### src/rtl/uart_rx_buf_pkg.sv
// ----------------------------------------------------------------------------
// uart_pkg
// Shared types and constants for the UART receive buffer slice.
//   UART_DATA_W   : default received data width
//   rx_entry_t    : one FIFO entry, {err, data}
//   stg_state_e   : staging FSM states
//   err_wait_calc : error-capture window length from clock and baud rate
// ----------------------------------------------------------------------------
package uart_pkg;

   localparam int UART_DATA_W = 32'sd8;

   typedef struct packed {
      logic                   err;
      logic [UART_DATA_W-1:0] data;
   } rx_entry_t;

   typedef enum logic {
      IDLE = 1'b0,
      HOLD = 1'b1
   } stg_state_e;

   // One bit time of clocks plus two cycles of margin for the late parity flag.
   function automatic int err_wait_calc(input int clk_freq, input int baud_rate);
      return (clk_freq / baud_rate) + 32'sd2;
   endfunction

endpackage

### src/rtl/uart_rx_buf_if.sv
// ----------------------------------------------------------------------------
// uart_rx_buf_if
// Byte path of the receive buffer: the receiver-side strobe bundle and the
// host-side valid/ready drain port.
//   rx_data/rx_vld/rx_err : from UART receiver
//   dout/dout_err/dout_vld: FIFO head towards host
//   dout_rdy              : host accept
// slave  = buffer side, master = receiver/host side.
// ----------------------------------------------------------------------------
interface uart_rx_buf_if #(
   parameter int DATA_W = 32'sd8
);
   logic [DATA_W-1:0] rx_data;
   logic              rx_vld;
   logic              rx_err;
   logic [DATA_W-1:0] dout;
   logic              dout_err;
   logic              dout_vld;
   logic              dout_rdy;

   modport slave (
      input  rx_data, rx_vld, rx_err, dout_rdy,
      output dout, dout_err, dout_vld
   );

   modport master (
      output rx_data, rx_vld, rx_err, dout_rdy,
      input  dout, dout_err, dout_vld
   );
endinterface

### src/rtl/uart_rx_buf_sync_fifo.sv
// ----------------------------------------------------------------------------
// sync_fifo
// Single-clock FIFO with binary pointers and a separate occupancy counter.
// A push into a full FIFO is dropped unless a pop happens in the same cycle.
//   CLK, rst_n : clock, asynchronous active-low reset
//   push_i     : write request, wdata_i : write data
//   pop_i      : read request (ignored when empty)
//   rdata_o    : head entry (combinational)
//   count_o    : occupancy 0..DEPTH
//   full_o     : count_o == DEPTH, empty_o : count_o == 0
//   drop_o     : a push was discarded this cycle
// ----------------------------------------------------------------------------
module sync_fifo #(
   parameter int WIDTH = 32'sd9,
   parameter int DEPTH = 32'sd16
) (
   input  logic                     CLK,
   input  logic                     rst_n,
   input  logic                     push_i,
   input  logic [WIDTH-1:0]         wdata_i,
   input  logic                     pop_i,
   output logic [WIDTH-1:0]         rdata_o,
   output logic [$clog2(DEPTH):0]   count_o,
   output logic                     full_o,
   output logic                     empty_o,
   output logic                     drop_o
);

   localparam int AW = $clog2(DEPTH);
   localparam int CW = AW + 32'sd1;

   logic [WIDTH-1:0] mem_q [DEPTH];
   logic [AW-1:0]    wr_ptr_q;
   logic [AW-1:0]    rd_ptr_q;
   logic [CW-1:0]    count_q;
   logic [CW-1:0]    count_d;
   logic             do_push;
   logic             do_pop;

   assign full_o  = (count_q == CW'(DEPTH));
   assign empty_o = (count_q == {CW{1'b0}});
   assign count_o = count_q;
   assign rdata_o = mem_q[rd_ptr_q];

   // Accept/drop decision; a pop frees the slot a full-FIFO push needs.
   always_comb begin
      do_pop  = pop_i & ~empty_o;
      do_push = push_i & (~full_o | do_pop);
      drop_o  = push_i & full_o & ~do_pop;
      case ({do_push, do_pop})
         2'b10:   count_d = count_q + CW'(1'b1);
         2'b01:   count_d = count_q - CW'(1'b1);
         default: count_d = count_q;
      endcase
   end

   // Storage array; cleared on reset so the head reads zero when empty.
   always_ff @(posedge CLK or negedge rst_n) begin
      if (!rst_n) begin
         for (int i = 0; i < DEPTH; i++) begin
            mem_q[i] <= {WIDTH{1'b0}};
         end
      end else if (do_push) begin
         mem_q[wr_ptr_q] <= wdata_i;
      end else begin
         mem_q[wr_ptr_q] <= mem_q[wr_ptr_q];
      end
   end

   // Pointers wrap naturally because DEPTH is a power of two.
   always_ff @(posedge CLK or negedge rst_n) begin
      if (!rst_n) begin
         wr_ptr_q <= {AW{1'b0}};
         rd_ptr_q <= {AW{1'b0}};
         count_q  <= {CW{1'b0}};
      end else begin
         if (do_push) begin
            wr_ptr_q <= wr_ptr_q + AW'(1'b1);
         end
         if (do_pop) begin
            rd_ptr_q <= rd_ptr_q + AW'(1'b1);
         end
         count_q <= count_d;
      end
   end

endmodule

### src/rtl/uart_rx_buf.sv
// ----------------------------------------------------------------------------
// uart_rx_buf
// Holds each received byte for an error-capture window so the late parity
// flag can be merged in, then commits {err, data} into a FIFO drained by the
// host over valid/ready.
//   CLK, rst_n : clock, asynchronous active-low reset
//   bus        : receiver strobe in / host drain port (slave modport)
//   count      : FIFO occupancy 0..DEPTH
//   full       : FIFO full
//   overflow   : sticky, set when a commit is dropped
//   ovf_clr    : synchronous clear of overflow (a same-cycle drop wins)
// ----------------------------------------------------------------------------
module uart_rx_buf
   import uart_pkg::*;
#(
   parameter int DATA_W   = UART_DATA_W,
   parameter int DEPTH    = 32'sd16,
   parameter int ERR_WAIT = err_wait_calc(32'sd10_000_000, 32'sd115_200)
) (
   input  logic                   CLK,
   input  logic                   rst_n,
   uart_rx_buf_if.slave           bus,
   output logic [$clog2(DEPTH):0] count,
   output logic                   full,
   output logic                   overflow,
   input  logic                   ovf_clr
);

   localparam int CNT_W = (ERR_WAIT > 32'sd1) ? $clog2(ERR_WAIT) : 32'sd1;
   localparam logic [CNT_W-1:0] LAST_CNT = CNT_W'(ERR_WAIT - 32'sd1);

   stg_state_e        state_q;
   logic [DATA_W-1:0] stg_data_q;
   logic              stg_err_q;
   logic [CNT_W-1:0]  wait_cnt_q;
   logic              overflow_q;

   logic              commit;
   logic [DATA_W:0]   commit_word;
   logic [DATA_W:0]   head;
   logic              fifo_empty;
   logic              drop;

   // Commit at the end of the window, or early when a new strobe displaces
   // the staged byte; rx_err of the commit cycle itself still counts.
   always_comb begin
      commit      = 1'b0;
      commit_word = {stg_err_q | bus.rx_err, stg_data_q};
      case (state_q)
         IDLE:    commit = 1'b0;
         HOLD:    commit = (wait_cnt_q == LAST_CNT) | bus.rx_vld;
         default: commit = 1'b0;
      endcase
   end

   // Staging FSM: capture a byte, accumulate its error flag over the window.
   always_ff @(posedge CLK or negedge rst_n) begin
      if (!rst_n) begin
         state_q    <= IDLE;
         stg_data_q <= {DATA_W{1'b0}};
         stg_err_q  <= 1'b0;
         wait_cnt_q <= {CNT_W{1'b0}};
      end else begin
         case (state_q)
            IDLE: begin
               if (bus.rx_vld) begin
                  stg_data_q <= bus.rx_data;
                  stg_err_q  <= bus.rx_err;
                  wait_cnt_q <= {CNT_W{1'b0}};
                  state_q    <= HOLD;
               end else begin
                  state_q    <= IDLE;
               end
            end
            HOLD: begin
               if (bus.rx_vld) begin
                  // Previous byte commits this cycle; restart the window.
                  stg_data_q <= bus.rx_data;
                  stg_err_q  <= bus.rx_err;
                  wait_cnt_q <= {CNT_W{1'b0}};
                  state_q    <= HOLD;
               end else if (wait_cnt_q == LAST_CNT) begin
                  state_q    <= IDLE;
               end else begin
                  stg_err_q  <= stg_err_q | bus.rx_err;
                  wait_cnt_q <= wait_cnt_q + CNT_W'(1'b1);
                  state_q    <= HOLD;
               end
            end
            default: begin
               state_q <= IDLE;
            end
         endcase
      end
   end

   // Sticky overflow; a drop in the clear cycle keeps the flag set.
   always_ff @(posedge CLK or negedge rst_n) begin
      if (!rst_n) begin
         overflow_q <= 1'b0;
      end else if (drop) begin
         overflow_q <= 1'b1;
      end else if (ovf_clr) begin
         overflow_q <= 1'b0;
      end else begin
         overflow_q <= overflow_q;
      end
   end

   sync_fifo #(
      .WIDTH (DATA_W + 32'sd1),
      .DEPTH (DEPTH)
   ) u_fifo (
      .CLK     (CLK),
      .rst_n   (rst_n),
      .push_i  (commit),
      .wdata_i (commit_word),
      .pop_i   (bus.dout_rdy),
      .rdata_o (head),
      .count_o (count),
      .full_o  (full),
      .empty_o (fifo_empty),
      .drop_o  (drop)
   );

   assign bus.dout     = head[DATA_W-1:0];
   assign bus.dout_err = head[DATA_W];
   assign bus.dout_vld = ~fifo_empty;
   assign overflow     = overflow_q;

endmodule

### src/flat_wrapper.sv
// flat-port wrapper written by rule: the top's interface ports become plain ports
module uart_rx_buf_flat import uart_pkg::*;
#(
   parameter int DATA_W   = UART_DATA_W,
   parameter int DEPTH    = 32'sd16,
   parameter int ERR_WAIT = err_wait_calc(32'sd10_000_000, 32'sd115_200)
)
  (CLK, rst_n, count, full, overflow, ovf_clr, bus_rx_data, bus_rx_vld, bus_rx_err, bus_dout_rdy, bus_dout, bus_dout_err, bus_dout_vld);
  uart_rx_buf_if #(.DATA_W(DATA_W)) bus_i ();
  input  logic CLK;
  input  logic rst_n;
  output logic [$clog2(DEPTH):0] count;
  output logic full;
  output logic overflow;
  input  logic ovf_clr;
  input wire logic [$bits(bus_i.rx_data)-1:0] bus_rx_data;
  input wire logic [$bits(bus_i.rx_vld)-1:0] bus_rx_vld;
  input wire logic [$bits(bus_i.rx_err)-1:0] bus_rx_err;
  input wire logic [$bits(bus_i.dout_rdy)-1:0] bus_dout_rdy;
  output wire logic [$bits(bus_i.dout)-1:0] bus_dout;
  output wire logic [$bits(bus_i.dout_err)-1:0] bus_dout_err;
  output wire logic [$bits(bus_i.dout_vld)-1:0] bus_dout_vld;
  assign bus_i.rx_data = bus_rx_data;
  assign bus_i.rx_vld = bus_rx_vld;
  assign bus_i.rx_err = bus_rx_err;
  assign bus_i.dout_rdy = bus_dout_rdy;
  assign bus_dout = bus_i.dout;
  assign bus_dout_err = bus_i.dout_err;
  assign bus_dout_vld = bus_i.dout_vld;
  uart_rx_buf #(.DATA_W(DATA_W), .DEPTH(DEPTH), .ERR_WAIT(ERR_WAIT)) u_core (.CLK(CLK), .rst_n(rst_n), .bus(bus_i), .count(count), .full(full), .overflow(overflow), .ovf_clr(ovf_clr));
endmodule
### config.mk
export PLATFORM = asap7
export DESIGN_NAME = uart_rx_buf_flat
export DESIGN_NICKNAME = d
export VERILOG_FILES = /design/src/rtl/uart_rx_buf_pkg.sv /design/src/rtl/uart_rx_buf_if.sv /design/src/rtl/uart_rx_buf_sync_fifo.sv /design/src/rtl/uart_rx_buf.sv /design/src/flat_wrapper.sv
export SDC_FILE = /design/constraint.sdc
export NUM_CORES = 1
export LEC_CHECK = 0
export BUFFER_PORTS_ARGS = -buffer_cell BUFx4_ASAP7_75t_R
export CORE_MARGIN = 1.5
export CORE_UTILIZATION = 40
export CORNER = BC
export CTS_BUF_LIST = BUFx8_ASAP7_75t_R
export DETAILED_ROUTE_END_ITERATION = 10
export HOLD_SLACK_MARGIN = 3.0
export SLEW_MARGIN = 20
export SYNTH_ARGS = -nofsm -noshare
export SYNTH_HDL_FRONTEND = slang
export SYNTH_SLANG_ARGS = --single-unit
### constraint.sdc
# times in ps, capacitances in fF
create_clock -name CLK -period 398 [get_ports CLK]
set_clock_uncertainty 15 [all_clocks]
set_input_delay 19.9 -clock CLK [delete_from_list [all_inputs] [get_ports CLK]]
set_output_delay 19.9 -clock CLK [all_outputs]
set_load 3 [all_outputs]
### asap7_excerpts/config.mk
# Excerpt of asap7/config.mk
# The design's config.mk overrides what is set with ?=.
export DONT_USE_CELLS          = *x1p*_ASAP7* *xp*_ASAP7*
export DONT_USE_CELLS          += SDF* ICG*
export IO_PLACER_H             ?= M4
export IO_PLACER_V             ?= M5
export MIN_ROUTING_LAYER       ?= M2
export MIN_CLK_ROUTING_LAYER   ?= M4
export MAX_ROUTING_LAYER       ?= M7
### asap7_excerpts/tech.lef
# Excerpt of asap7/lef/asap7_tech_1x_201209.lef
LAYER M1
  TYPE ROUTING ;
  DIRECTION VERTICAL ;
  PITCH 0.036 ;
  WIDTH 0.018 ;
END M1
LAYER M2
  TYPE ROUTING ;
  DIRECTION HORIZONTAL ;
  WIDTH 0.018 ;
  PITCH 0.045 0.036 ;
END M2
LAYER M3
  TYPE ROUTING ;
  DIRECTION VERTICAL ;
  PITCH 0.036 ;
  WIDTH 0.018 ;
END M3
LAYER M4
  TYPE ROUTING ;
  DIRECTION HORIZONTAL ;
  PITCH 0.048 ;
  WIDTH 0.024 ;
END M4
LAYER M5
  TYPE ROUTING ;
  DIRECTION VERTICAL ;
  PITCH 0.048 ;
  WIDTH 0.024 ;
END M5
LAYER M6
  TYPE ROUTING ;
  DIRECTION HORIZONTAL ;
  PITCH 0.064 ;
  WIDTH 0.032 ;
END M6
LAYER M7
  TYPE ROUTING ;
  DIRECTION VERTICAL ;
  PITCH 0.064 ;
  WIDTH 0.032 ;
  TYPE ROUTING ;
  DIRECTION VERTICAL ;
END M7
# Excerpt of asap7/lef/asap7sc7p5t_28_R_1x_220121a.lef
SITE asap7sc7p5t
  CLASS CORE ;
  SIZE 0.054 BY 0.270 ;
END asap7sc7p5t
### asap7_excerpts/setRC.tcl
# Excerpt of asap7/setRC.tcl
# Resistance in kohm and capacitance in fF, per um of wire. Final timing uses extracted values instead.
set_layer_rc -layer M2 -resistance 4.62311E-02 -capacitance 1.84542E-01
set_layer_rc -layer M3 -resistance 3.63251E-02 -capacitance 1.53955E-01
set_layer_rc -layer M4 -resistance 2.03083E-02 -capacitance 1.89434E-01
set_layer_rc -layer M5 -resistance 1.93005E-02 -capacitance 1.71593E-01
set_layer_rc -layer M6 -resistance 1.18619E-02 -capacitance 1.76146E-01
set_layer_rc -layer M7 -resistance 1.25311E-02 -capacitance 1.47030E-01
set_wire_rc -signal -resistance 3.23151E-02 -capacitance 1.73323E-01
set_wire_rc -clock -resistance 5.13971E-02 -capacitance 1.44549E-01
### asap7_excerpts/cells.lib
/* An excerpt, not the whole library; the values are those that the flow read. Cells: for some kinds
   of gate, the type with the most instances after synthesis. It also covers part of the worst setup
   path after layout. Delay tables are given for some arcs of that path, cut to the rows and columns
   near its slews and loads. All files have the units and conditions of the first. Other cells,
   attributes and tables are omitted. */
/* asap7/lib/NLDM/asap7sc7p5t_INVBUF_RVT_FF_nldm_220122.lib.gz */
library (asap7sc7p5t_INVBUF_RVT_FF_nldm_211120) {
  delay_model : table_lookup;
  capacitive_load_unit (1,ff);
  leakage_power_unit : "1pW";
  time_unit : "1ps";
  voltage_unit : "1V";
  nom_temperature : 0;
  nom_voltage : 0.77;
  operating_conditions (PVT_0P77V_0C) {
    process : 1;
    temperature : 0;
    voltage : 0.77;
  }
  lu_table_template (delay_template_7x7_x1) {
    variable_1 : input_net_transition;
    variable_2 : total_output_net_capacitance;
  }
  cell (BUFx4_ASAP7_75t_R) {
    area : 0.10206;
    pin (Y) {
      direction : output;
      function : "A";
      timing () {
        related_pin : "A";
        timing_sense : positive_unate;
        timing_type : combinational;
        cell_fall (delay_template_7x7_x1) {
          index_1 ("5, 10");
          index_2 ("2.88, 5.76, 11.52");
          values ( \
            "18.9473, 21.5124, 25.7711", \
            "20.4529, 23.065, 27.3391" \
          );
        }
      }
    }
    pin (A) {
      direction : input;
      capacitance : 0.581966;
    }
  }
  cell (INVx1_ASAP7_75t_R) {
    area : 0.04374;
    leakage_power () {
      value : 32.6162;
    }
    pin (Y) {
      direction : output;
      function : "!A";
      timing () {
        related_pin : "A";
        timing_sense : negative_unate;
        timing_type : combinational;
        cell_fall (delay_template_7x7_x1) {
          index_1 ("10, 20, 40, 80");
          index_2 ("5.76, 11.52, 23.04");
          values ( \
            "17.9746, 31.2557, 57.8164", \
            "21.2492, 34.4354, 61.0358", \
            "27.2499, 40.9069, 67.4718", \
            "35.6269, 53.035, 80.1167" \
          );
        }
      }
    }
    pin (A) {
      direction : input;
      capacitance : 0.683716;
    }
  }
}
/* asap7/lib/NLDM/asap7sc7p5t_OA_RVT_FF_nldm_211120.lib.gz */
library (asap7sc7p5t_OA_RVT_FF_nldm_211120) {
  cell (OA211x2_ASAP7_75t_R) {
    area : 0.11664;
    leakage_power () {
      value : 109.87;
    }
    pin (Y) {
      direction : output;
      function : "(A1 * B * C) + (A2 * B * C)";
    }
    pin (A1) {
      direction : input;
      capacitance : 0.541166;
    }
    pin (A2) {
      direction : input;
      capacitance : 0.570419;
    }
    pin (B) {
      direction : input;
      capacitance : 0.437017;
    }
    pin (C) {
      direction : input;
      capacitance : 0.447261;
    }
  }
}
/* asap7/lib/NLDM/asap7sc7p5t_SIMPLE_RVT_FF_nldm_211120.lib.gz */
library (asap7sc7p5t_SIMPLE_RVT_FF_nldm_250407) {
  lu_table_template (delay_template_7x7) {
    variable_1 : input_net_transition;
    variable_2 : total_output_net_capacitance;
  }
  cell (OR2x2_ASAP7_75t_R) {
    area : 0.08748;
    pin (Y) {
      direction : output;
      function : "(A) + (B)";
      timing () {
        related_pin : "A";
        timing_sense : positive_unate;
        timing_type : combinational;
        cell_fall (delay_template_7x7) {
          index_1 ("5, 10, 20");
          index_2 ("1.44, 2.88, 5.76");
          values ( \
            "16.6202, 19.0773, 23.1727", \
            "17.8061, 20.2612, 24.362", \
            "20.041, 22.4971, 26.5933" \
          );
        }
      }
    }
    pin (A) {
      direction : input;
      capacitance : 0.574119;
    }
    pin (B) {
      direction : input;
      capacitance : 0.572042;
    }
  }
}
/* asap7/lib/NLDM/asap7sc7p5t_SEQ_RVT_FF_nldm_220123.lib */
library (asap7sc7p5t_SEQ_RVT_FF_nldm_220123) {
  lu_table_template (delay_template_7x7) {
    variable_1 : input_net_transition;
    variable_2 : total_output_net_capacitance;
  }
  cell (DFFASRHQNx1_ASAP7_75t_R) {
    area : 0.37908;
    leakage_power () {
      value : 190.671;
    }
    pin (QN) {
      direction : output;
      function : "IQN";
      timing () {
        related_pin : "CLK";
        timing_sense : non_unate;
        timing_type : rising_edge;
        cell_rise (delay_template_7x7) {
          index_1 ("10, 20");
          index_2 ("1.44, 2.88");
          values ( \
            "42.001, 47.8334", \
            "44.7092, 50.5411" \
          );
        }
      }
    }
    pin (CLK) {
      direction : input;
      capacitance : 0.503152;
    }
    pin (D) {
      direction : input;
      capacitance : 0.623429;
    }
    pin (RESETN) {
      direction : input;
      capacitance : 0.802909;
    }
    pin (SETN) {
      direction : input;
      capacitance : 1.16446;
    }
    ff (IQN,IQNN) {
      clear : "!SETN";
      clocked_on : "CLK";
      next_state : "!D";
      preset : "!RESETN";
    }
  }
}
* Use of the excerpt's cells after synthesis
** Instances and area
- DFFASRHQNx1 :: count 175, area 66.339 um^2
- INVx1 :: count 167, area 7.305 um^2
- OA211x2 :: count 165, area 19.246 um^2
- OR2x2 :: count 7, area 0.612 um^2
- other types (33) :: count 733, area 75.364 um^2
- all cells :: count 1247, area 168.866 um^2

* Worst setup path after layout, arc by arc
With extracted wires. A load is pins plus wire; the timer also models wire resistance, so a delay can differ from the table's value at that load.
** Start of the path
- Path type :: register -> output
- Launch clock arrival :: 52.2 ps
** Arcs
- DFFASRHQNx1 :: timing arc CLK->QN, edge in and out rise->rise, input wire delay 0.0 ps, slew at the input 15.2 ps, fanout 2, load 2.32 fF, cell delay 46.8 ps
- BUFx3 :: timing arc A->Y, edge in and out rise->rise, input wire delay 0.3 ps, slew at the input 24.3 ps, fanout 17, load 14.67 fF, cell delay 27.9 ps
- INVx1 :: timing arc A->Y, edge in and out rise->fall, input wire delay 0.6 ps, slew at the input 35.0 ps, fanout 20, load 17.21 fF, cell delay 48.6 ps
- OA211x2 :: timing arc C->Y, edge in and out fall->fall, input wire delay 6.5 ps, slew at the input 98.3 ps, fanout 1, load 0.81 fF, cell delay 53.7 ps
- OR3x1 :: timing arc C->Y, edge in and out fall->fall, input wire delay 0.1 ps, slew at the input 12.0 ps, fanout 1, load 0.80 fF, cell delay 21.2 ps
- AND3x1 :: timing arc B->Y, edge in and out fall->fall, input wire delay 0.1 ps, slew at the input 9.7 ps, fanout 1, load 0.61 fF, cell delay 12.1 ps
- OR2x2 :: timing arc A->Y, edge in and out fall->fall, input wire delay 0.0 ps, slew at the input 6.0 ps, fanout 1, load 1.94 fF, cell delay 17.6 ps
- BUFx4 :: timing arc A->Y, edge in and out fall->fall, input wire delay 0.5 ps, slew at the input 9.7 ps, fanout 1, load 3.18 fF, cell delay 20.5 ps
** End of the path
- Data arrival time :: 309.0 ps
- Data required time :: 363.1 ps
- Path slack :: 54.1 ps

==> impl_metrics.py <==
metrics = {
    "power_and_ir_drop": {
        "cellLeakagePower_nw": 84.29,
        "totalPowerFinal_mw": 4.408,
        "vdd_drop_max_v": 0.008277,
        "clkPwrFrac_pct": 11.6,
        "intPower_mw": 2.560,
        "switching_share_pct": 41.93,
        "p_per_area_nw_per_um2": 23990,
        "seq_power_share_pct": 28.3,
        "p_switching_mw": 1.848,
        "pwr-share-comb_pct": 60.1,
    },
    "critical_path": {
        "r2r_slack_ps": 71,
        "critPathKind": "register to output port",
        "arrival_ps": 309,
        "crit_fanout": 20,
        "endpoint_kind": "output port",
        "cp-start-kind": "register",
        "required_ps": 363,
    },
    "sta": {
        "max_freq_mhz": 2908,
        "rsz0062_at_grt": "no",
        "hold_viol_final": 0,
        "setup_tns_ps": 0,
        "finalCriticalPeriod_ps": 343.9,
        "slew_violations": 0,
        "relSlewSlack_pct": 35.31,
        "min_period_over_period_pct": 86.41,
        "setup_viol": 0,
        "worst_pin_slew_ps": 207.0,
    },
    "die": {
        "rows": 75,
        "io_pins": 31,
        "die_h_um": 23.55,
        "core_area_um2": 415.5,
        "die_area_um2": 554.4,
        "die_x_um": 23.55,
        "initial_core_util_pct": 40.64,
    },
    "placement": {
        "dpl_cell_area_um2": 175.4,
        "dp_hpwl_um": 2467,
        "routabilityCongestion": 0.5613,
        "portBuffers": 30,
    },
    "logic_synthesis": {
        "ys_top_cells_by_area": "DFFASRHQNx1 (39%), OA211x2 (11%), NAND2x1 (8.4%)",
        "ys_ff_latch": 175,
        "syn_avg_cell_area_um2": 0.1354,
        "synth.cell_area_um2": 168.9,
        "synth_top_cell_area_share_pct": 39.29,
        "synth_commonest_cells": "DFFASRHQNx1 (175), INVx1 (167), OA211x2 (165)",
        "async_flop_share_pct": 100.0,
        "yosysSeqAreaShare_pct": 39.29,
        "synth_warnings": 1,
        "ys.flop_type": "DFFASRHQNx1",
        "yosysTopAreaCell": "DFFASRHQNx1",
        "syn-instance-count": 1247,
        "synth.most_common_cell": "DFFASRHQNx1",
        "synthDistinctLibCells": 37,
    },
    "clock_tree": {
        "postCtsSetupBuffers": 0,
        "root_buffer": "BUFx8",
        "clkTransAtPathRegs_ps": 16,
        "clock_latency_ps": 53,
        "numCtsBuffers": 17,
        "htree_levels": 4,
        "clock_path_buffers": 2,
        "cts_tree": "built",
        "cts_sinks": 175,
    },
    "run": {
        "drv_cap": 0,
    },
    "worst_hold_path": {
        "min_path_type": "input port to register",
    },
    "routing": {
        "post_drt_wl_per_cell_um": 2.636,
        "via_count": 12430,
        "routed_wl_um": 4175,
        "drt_iter0_drc": 471,
        "drc_errors": 0,
        "drtAntennaViolNets": 0,
        "dr.pass1.iters": 6,
        "drt-vias-per-instance": 7.844,
    },
    "cells_and_area": {
        "nets": 1437,
        "fillers": 2180,
        "n_antenna_cell": 0,
        "fin_area_um2": 183.7,
        "final_layout_size_suffix_gt1_share_pct": 30.82,
        "synthToLayoutAreaGrowth_pct": 8.806,
    },
    "global_routing": {
        "grt_pass1_vias": 10720,
        "globalRouteOverflowTotal": 0,
        "grt_pass1_wl_um": 6227,
        "grt_util_all_layers_pct": 9.077,
        "grt_max_degree": 84,
    },
    "run_status": {
        "status": "complete, no violations",
    },
}
[power by group through the flow]
| stage | clock network [mW] | registers [mW] | logic, mW |
|---|---|---|---|
| 5_1_grt | 0.533 | 1.27 | 2.75 |
| 3_5_place_dp | 0 | 1.26 | 2.60 |
| 4_1_cts | 0.513 | 1.25 | 2.62 |
| 6_report | 0.509 | 1.25 | 2.65 |
| 2_1_floorplan | 0 | 1.22 | 2.32 |
| 3_3_place_gp | 0 | 1.26 | 2.59 |
[metrics by stage]
stage	utilization (%)	hold slack (ps)	setup WS, ps	instances
2_1_floorplan	-	-12.00	96.31	1421
3_3_place_gp	42.20	16.84	87.85	1504
3_5_place_dp	42.20	16.88	82.77	1504
4_1_cts	44.22	3.799	50.34	1584
5_1_grt	44.22	5.237	38.65	1584
6_report	44.22	8.133	54.10	1584
[worst max-delay path, stage by stage, from the launching register on]
cell and delay (ps):
DFFASRHQNx1 47, BUFx3 28, INVx1 49, OA211x2 54
OR3x1 21, AND3x1 12, OR2x2 18, BUFx4 21
[worst paths after layout]
kind / start / to / cells past startpoint
worst max-delay path: u_core.u_fifo.rd_ptr_q[1] / bus_dout[1] / 7
worst min-delay path: bus_rx_vld / u_core.stg_data_q[6] / 4
worst max register to register: u_core.u_fifo.wr_ptr_q[1] / u_core.u_fifo.mem_q[74] / 5
worst min register to register: u_core.u_fifo.count_o[1] / u_core.u_fifo.count_o[1] / 1
max in group asynchronous: rst_n / u_core.u_fifo.mem_q[7] / 5
min in group asynchronous: rst_n / u_core.u_fifo.mem_q[97] / 5
[layout by cell type, fill, tap and decap left out, drive strengths merged, types with 2 or more instances in the layout]
cell type / synthesis / final
BUF: 111 / 110
NAND2: 162 / 162
OA211: 165 / 165
OR2: 7 / 7
OR3: 35 / 35
DFFASRHQN: 175 / 175
AO22: 145 / 145
AND2: 14 / 14
TIEHI: 1 / 175
OR4: 2 / 2
INV: 169 / 181
NOR2: 146 / 146
FA: 2 / 2
AND3: 17 / 17
CKINVDC: 0 / 2
XNOR2: 11 / 11
OAI21: 2 / 2
OA33: 18 / 18
AND4: 2 / 2
AO21: 42 / 42
OA21: 11 / 11
AOI21: 4 / 4
[per-layer routing]
layer	vias up	wire, um	global-route usage (%)	part of all wire, %
M1	4461	-	-	-
M2	7124	1686	22.41	40
M3	772	2007	17.80	48
M4	63	383	1.966	9.2
M5	3	93	2.246	2.2
M6	2	4	0	0.096
M7	-	0	0	0
[flip-flops by register name, indices dropped and copies added (netlist names)]
signal                  cells
u_core.u_fifo.mem_q       144
u_core.stg_data_q           8
u_core.wait_cnt_q           7
u_core.u_fifo.count_o       5
u_core.u_fifo.rd_ptr_q      4
u_core.u_fifo.wr_ptr_q      4
u_core.overflow             1
u_core.state_q              1
u_core.stg_err_q            1
[cells by family after synthesis]
logic type,synth area share [%]
buffers and inverters,10.53
AO/OA/AOI/OAI,28.42
flip-flops,39.29
XOR/XNOR,1.140
adder cells (fa/ha/maj),0.2418
AND/OR/NAND/NOR,20.35
other,0.02590
[what timing repair did]
item                       4_1_cts  5_1_grt
hold buffers                    48        0
setup endpoints to repair        0        0
hold endpoints to repair        84        0
resized for setup                0        0
[final cells by class]
class	instances	area, um2	share of cell area [%]
multi-input cells	791	84.70	46.10
flip-flops and latches	175	66.34	36.11
repair buffers	92	8.369	4.555
tie cells	175	7.655	4.166
inverters	169	7.421	4.039
well taps	150	4.374	2.381
clock buffers	18	3.149	1.714
clock inverters	14	1.735	0.9443
No activity file was read; power rests on OpenSTA's default activity.
